## config.mk

```make
export PLATFORM = ihp-sg13g2
export DESIGN_NAME = resp_chk_misr
export DESIGN_NICKNAME = d
export VERILOG_FILES = /design/src/rtl/golden_response_checker_pkg.sv /design/src/rtl/resp_chk_misr.sv
export SDC_FILE = /design/constraint.sdc
export NUM_CORES = 1
export LEC_CHECK = 0
export ABC_AREA = 1
export BUFFER_PORTS_ARGS = -buffer_cell sg13g2_buf_2
export CAP_MARGIN = 20
export CORE_AREA = 25 25 88 91
export DETAILED_ROUTE_END_ITERATION = 7
export DIE_AREA = 0 0 113 116
export PLACE_DENSITY_LB_ADDON = 0.05
export SYNTH_ARGS = -nofsm -noshare
export SYNTH_HDL_FRONTEND = slang
export SYNTH_SLANG_ARGS = --single-unit
```

## constraint.sdc

```tcl
create_clock -name clk -period 0.8 [get_ports clk]
set_input_delay 0.12 -clock clk [delete_from_list [all_inputs] [get_ports clk]]
set_output_delay 0.12 -clock clk [all_outputs]
set_load 0.05 [all_outputs]
```

## src/rtl/golden_response_checker_pkg.sv

```systemverilog
// Shared types and MISR constants for the golden response checker.
// No logic here; imported by the checker and its MISR.
// Not applicable: no flow control in a package.
package golden_response_checker_pkg;

    typedef enum logic [1:0] {
        IDLE = 2'd0,
        RUN  = 2'd1,
        DONE = 2'd2
    } state_t;

    // x^16 + x^12 + x^5 + 1
    localparam logic [15:0] MISR_POLY = 16'h1021;
    localparam logic [15:0] MISR_SEED = 16'hFFFF;

endpackage

```

## src/rtl/resp_chk_misr.sv

```systemverilog
// 16-bit multiple-input signature register over accepted response pairs.
// Latency: sig reflects an absorbed word one cycle after shift_en.
// Backpressure: none; shifts only when the parent accepts a pair.
module resp_chk_misr
    import golden_response_checker_pkg::*;
#(
    parameter int DATA_W = 6
) (
    input  logic              clk,
    input  logic              rst,
    input  logic              clear,
    input  logic              shift_en,
    input  logic [DATA_W-1:0] data_in,
    output logic [15:0]       sig
);

    logic [15:0] feedback;
    logic [15:0] data_ext;

    assign feedback = sig[15] ? MISR_POLY : 16'h0000;
    assign data_ext = {{(16-DATA_W){1'b0}}, data_in};

    always_ff @(posedge clk or posedge rst) begin
        if (rst) begin
            sig <= MISR_SEED;
        end else if (clear) begin
            sig <= MISR_SEED;
        end else if (shift_en) begin
            sig <= {sig[14:0], 1'b0} ^ feedback ^ data_ext;
        end
    end

endmodule

```

==> results.toml, run 1 <==
[yosys]
ys_seq_area_share_pct = 58.30
synthTopCellsByCount = "inv_1 (18), dfrbpq_1 (16), o21ai_1 (15)"
syn-num-nets = 91
synth_top_area_share_pct = 58.30
synthDistinctLibCells = 10
synthTopCellsByArea = "dfrbpq_1 (58%), o21ai_1 (10%), inv_1 (7.3%), nand2_1 (7.0%), xor2_1 (6.5%)"
syn_area_per_cell_um2 = 16.60
synth_area_leader_cell = "dfrbpq_1"
syn_area_um2 = 1344
synth.most_common_cell = "inv_1"
syn_inst = 81
synthFlopType = "dfrbpq_1"
ys_ff_latch = 16
yosysWarningCount = 1

[sta]
rsz0062_at_grt = "no"
period_share_pct = 90.22
finalHoldViolCount = 0
post-route-min-period_ps = 721.8
timing.hold.ws_ps = 157.2
tightestPinTransition_ps = 202.1
setup_viol = 0
finalMaxSlewViolations = 0
slew_headroom_pct = 91.94
fmax_mhz = 1385
fin_skew_ps = 4.756
drv_fanout = 0
setup_tns_ps = 0

[placed_design]
port_buffers = 25
routabilityCongestion = 0.4876
hpwl_mm = 2.227

[route]
vias = 583
wl_mm = 2.656
drtIter0Drc = 26
drc = 0
ant_nets = 0
viasPerCell = 4.983
drt-pass1-iter-count = 2
wl_per_cell_um = 22.70

[global_route]
grt_pass1_vias = 638
grt_pass1_wl_mm = 4.183
overflow = 0
grt_max_degree = 8
grt_usage_pct = 3.123
antenna_found_initial = 0

[final_layout]
area_growth_pct = 25.51
drive_gt1_share_pct = 32.48
regMostFlops = "sig"
diodes = 0
largest_registers = "sig (16)"
final_nets = 129
largest_register_ffs = 16

[pwr]
pwr-share-comb_pct = 14.8
switching_share_pct = 20.40
powerDensity_nw_per_um2 = 1004
pwr-share-seq_pct = 68.3
p_leak_nw = 152.1
p_int_mw = 1.348
p_clk_share_pct = 16.8
switchingPower_mw = 0.3455
max-vdd-ir-drop_v = 0.006242

[clocking]
clock_latency_ps = 180
clk_path_buf_depth = 2
cts_setup_buffers = 0
cts_tree = "done"
clk_pin_slew_ps = 40
hold_buffers = 0
clock_sinks = 16
cts.root.buffer_cell = "buf_2"
htree_levels = 2
cts_buffers = 5

[floorplanning]
die_w_um = 113
start_util_pct = 33.53
core_area_um2 = 4010
die_area_um2 = 13110
pin_count = 26
rows = 17
die_y_um = 116
taps = 0

[critical_path]
cp_max_fo = 5
cp_slowest_cell = "dfrbpq_2"
cp.required_ps = 680
crit_type = "flop to output port"
cp.arrival_ps = 600
end_kind = "output port"
critPathMaxStageDelay_ps = 230
crit_family = "flip-flops"
startpoint_type = "flop"
path_cells = "inv_1 -> buf_2"
cp_num_buf_inv = 2

[status]
outcome = "finished clean"

[flow_run]
drv_cap = 0

[hold_path]
hold_path.class = "input port to flop"
layer usage:
layer   vias to the layer above  global-route usage (%)  wire (µm)
Metal4                        0                       0          4
Metal3                        2                   5.235       1204
Metal5                        -                       0          0
Metal1                      339                       -          -
Metal2                      242                   7.454       1447
tightest hold or removal path: stages:
cell and delay (ps):
buf_2 60, nor2_2 40, nand2_1 30, nand2_1 40
per-stage QoR:
step	util [%]	power [mW]	setup slack (ps)	instance area (µm²)	instances
floorplan	-	1.332	147.8	1344	81
global placement	40.91	1.431	109.4	1640	112
detailed placement	40.91	1.429	107.4	1640	112
CTS	42.08	1.712	50.72	1687	117
global route	42.08	1.767	19.12	1687	117
finish	42.08	1.694	78.20	1687	117
cell usage in the layout (no fill, tap or decap):
cell type and count:
buf_1 3, buf_8 2, buf_2 31, buf_4 1, nor2_2 2, inv_1 18, dfrbpq_1 15, dfrbpq_2 1
xor2_1 6, o21ai_1 15, nand3_1 7, nand2_1 13, inv_2 1, xnor2_1 2
timing repair:
action | CTS | global route
endpoints found under the setup margin | 1 | 0
gates resized for setup | 1 | 0
hold endpoints to repair | 0 | 0
power groups by stage:
stage,clock network [mW],registers (mW),logic [mW]
2_1_floorplan,0,1.17,0.165
3_3_place_gp,0,1.17,0.259
3_5_place_dp,0,1.17,0.257
4_1_cts,0.296,1.16,0.259
5_1_grt,0.330,1.16,0.277
6_report,0.285,1.16,0.251
path summary, 6_finish.rpt:
| check | from | end | slack [ps] | depth (start not counted) |
|---|---|---|---|---|
| max in group asynchronous | rst | sig[14] | 380 | 3 |
| hold / removal | shift_en | sig[5] | 160 | 4 |
| setup / recovery | sig[15] | sig[15] | 80 | 2 |
| min in group asynchronous | rst | sig[0] | 300 | 2 |
| hold reg to reg | sig[13] | sig[14] | 300 | 2 |
| setup reg to reg | sig[15] | sig[5] | 190 | 4 |
cell families after synthesis:
group,synth area share [%]
DFF,58.30
buffers and inverters,9.582
and+or+nand+nor,13.36
AOI/OAI and AO/OA,10.12
xor gates and xnor gates,8.637
area by class of cell:
class	count	area (µm²)
Inverter	19	105.2
Timing Repair Buffer	32	319.3
Clock buffer	5	45.36
Fill cell	251	2322
Multi-Input combinational cell	45	431.8
Sequential cell	16	785.6
Power figures use the tool's default switching activity.
==> inputs of run 2 (changes only) <==
--- a/config.mk
+++ b/config.mk
@@ -11,7 +11,7 @@
 export CORE_AREA = 25 25 88 91
 export DETAILED_ROUTE_END_ITERATION = 7
 export DIE_AREA = 0 0 113 116
-export PLACE_DENSITY_LB_ADDON = 0.05
+export PLACE_DENSITY = 0.59
 export SYNTH_ARGS = -nofsm -noshare
 export SYNTH_HDL_FRONTEND = slang
 export SYNTH_SLANG_ARGS = --single-unit
==> run 2 against run 1 <==
Effect of this change: via count is 4.1% higher; hold slack worse by 5.8 ps; setup slack worse by 16 ps; die area stayed put; register-to-register slack hardly changed; combinational power is 4% lower; cell area is 2.5% lower; first-iteration DRC count is 38% higher; clock power hardly changed; cell count is 0.85% lower.
==> results.toml, run 2 (synthesis results as in run 1) <==
[critical_path]
critical_path.startpoint = "sig[15]"
r2r-start = "sig[15]"
cp_num_buf_inv = 2
cp_slowest_cell = "dfrbpq_2"
end_kind = "output port"
r2r_end = "sig[5]"
cp-endpoint = "sig[15]"
r2r_slack_ps = 200
rr_worst_depth = 4
crit_type = "flop to output port"
critPathMaxStageDelay_ps = 220
cp_max_fo = 5
path_cells = "inv_1 -> buf_2"
cp.arrival_ps = 620
cp.required_ps = 680
path_depth = 2
startpoint_type = "flop"
crit_family = "flip-flops"

[floorplanning]
die_w_um = 113
die_area_um2 = 13110
core_area_um2 = 4010
rows = 17
start_util_pct = 33.53
pin_count = 26
die_y_um = 116
taps = 0

[sta]
finalHoldViolCount = 0
timing.hold.ws_ps = 151.3
fmax_mhz = 1356
fin_ws_ps = 62.68
fin_skew_ps = 3.356
tightestPinTransition_ps = 123.1
post-route-min-period_ps = 737.3
setup_viol = 0
slew_headroom_pct = 95.09
setup_tns_ps = 0
rsz0062_at_grt = "no"
period_share_pct = 92.17
drv_fanout = 0
finalMaxSlewViolations = 0

[pwr]
p_leak_nw = 151.7
max-vdd-ir-drop_v = 0.008448
switching_share_pct = 20.46
pwr-share-seq_pct = 68.7
p_int_mw = 1.339
powerDensity_nw_per_um2 = 1023
p_clk_share_pct = 16.9
switchingPower_mw = 0.3446
pwr-share-comb_pct = 14.4

[route]
wl_per_cell_um = 22.89
viasPerCell = 5.233
drtIter0Drc = 36
wl_mm = 2.655
vias = 607
drt-pass1-iter-count = 4
drc = 0
ant_nets = 0

[clocking]
clock_latency_ps = 180
clock_sinks = 16
cts.root.buffer_cell = "buf_2"
clk_path_buf_depth = 2
cts_buffers = 5
clk_pin_slew_ps = 50
htree_levels = 2
hold_buffers = 0
cts_tree = "done"

[status]
outcome = "finished clean"

[final_layout]
multi_input_area_um2 = 431.8
area_growth_pct = 22.40
largest_register_ffs = 16
drive_gt1_share_pct = 32.76
diodes = 0
regArea_um2 = 785.6
regMostFlops = "sig"
final_common_cell = "buf_2"
final_cell_mix = "buf_2 (34), inv_1 (18), o21ai_1 (15), dfrbpq_1 (15), nand2_1 (13)"
final_nets = 128
num-fill-cells = 265
largest_registers = "sig (16)"

[placed_design]
port_buffers = 25
routabilityCongestion = 0.4986
hpwl_mm = 2.213
pre_cts_ws_ps = 78.31

[flow_run]
drv_cap = 0

[hold_path]
hold_path.class = "input port to flop"
hold_start = "data_in[2]"

[global_route]
grt_usage_pct = 2.990
grt_max_degree = 9
overflow = 0
grt_pass1_wl_mm = 4.125
antenna_found_initial = 0
grt_pass1_vias = 673
-- run 2: cell types whose count changed in the layout (fill, tap and decap cells not counted) --
cell   before  now
buf_2      31   34
buf_8       2    0
buf_4       1    0
buf_1       3    2
-- run 2: power groups by stage --
stage | logic [mW] | clock network, mW | registers [mW]
2_1_floorplan | 0.165 | 0 | 1.17
3_3_place_gp | 0.244 | 0 | 1.17
3_5_place_dp | 0.246 | 0 | 1.17
4_1_cts | 0.247 | 0.288 | 1.16
5_1_grt | 0.263 | 0.319 | 1.16
6_report | 0.242 | 0.284 | 1.16
-- run 2: per-layer routing --
metal / part of all wire, % / global-route usage, % / up-vias / routed length (µm)
Metal5: 0 / 0 / - / 0
Metal4: 1.2 / 0 / 0 / 32
Metal1: - / - / 335 / -
Metal2: 52 / 6.927 / 265 / 1384
Metal3: 47 / 5.179 / 7 / 1237
-- run 2: metrics by stage --
| step | power [mW] | utilization (%) | cell area [µm²] | cells |
|---|---|---|---|---|
| after floorplan | 1.332 | - | 1344 | 81 |
| after global placement | 1.416 | 39.86 | 1598 | 111 |
| after detailed placement | 1.417 | 39.86 | 1598 | 111 |
| after CTS | 1.693 | 41.04 | 1646 | 116 |
| after global routing | 1.742 | 41.04 | 1646 | 116 |
| final | 1.684 | 41.04 | 1646 | 116 |
-- run 2: layout make-up --
cell class                      count  area share, %
Clock buffer                        5          2.756
Inverter                           19          6.395
Multi-Input combinational cell     45          26.24
Sequential cell                    16          47.74
Timing Repair Buffer               31          16.87
-- run 2: worst min path at each step --
stage / endpoint / slack (ps) / cells after the start
6_report: sig[2] / 150 / 4
3_3_place_gp: sig[10] / 280 / 2
3_5_place_dp: sig[10] / 280 / 2
4_1_cts: sig[2] / 150 / 4
2_1_floorplan: sig[6] / 220 / 2
5_1_grt: sig[2] / 150 / 4
-- run 2: repair_timing --
item | 4_1_cts | 5_1_grt
hold endpoints to repair | 0 | 0
setup endpoints to repair | 1 | 0
resized for setup | 1 | 0
setup buffers | 0 | 0
-- run 2: worst min-delay path: stages --
cell and delay, ps:
buf_2 50, xor2_1 50, nand2_1 40, o21ai_1 40
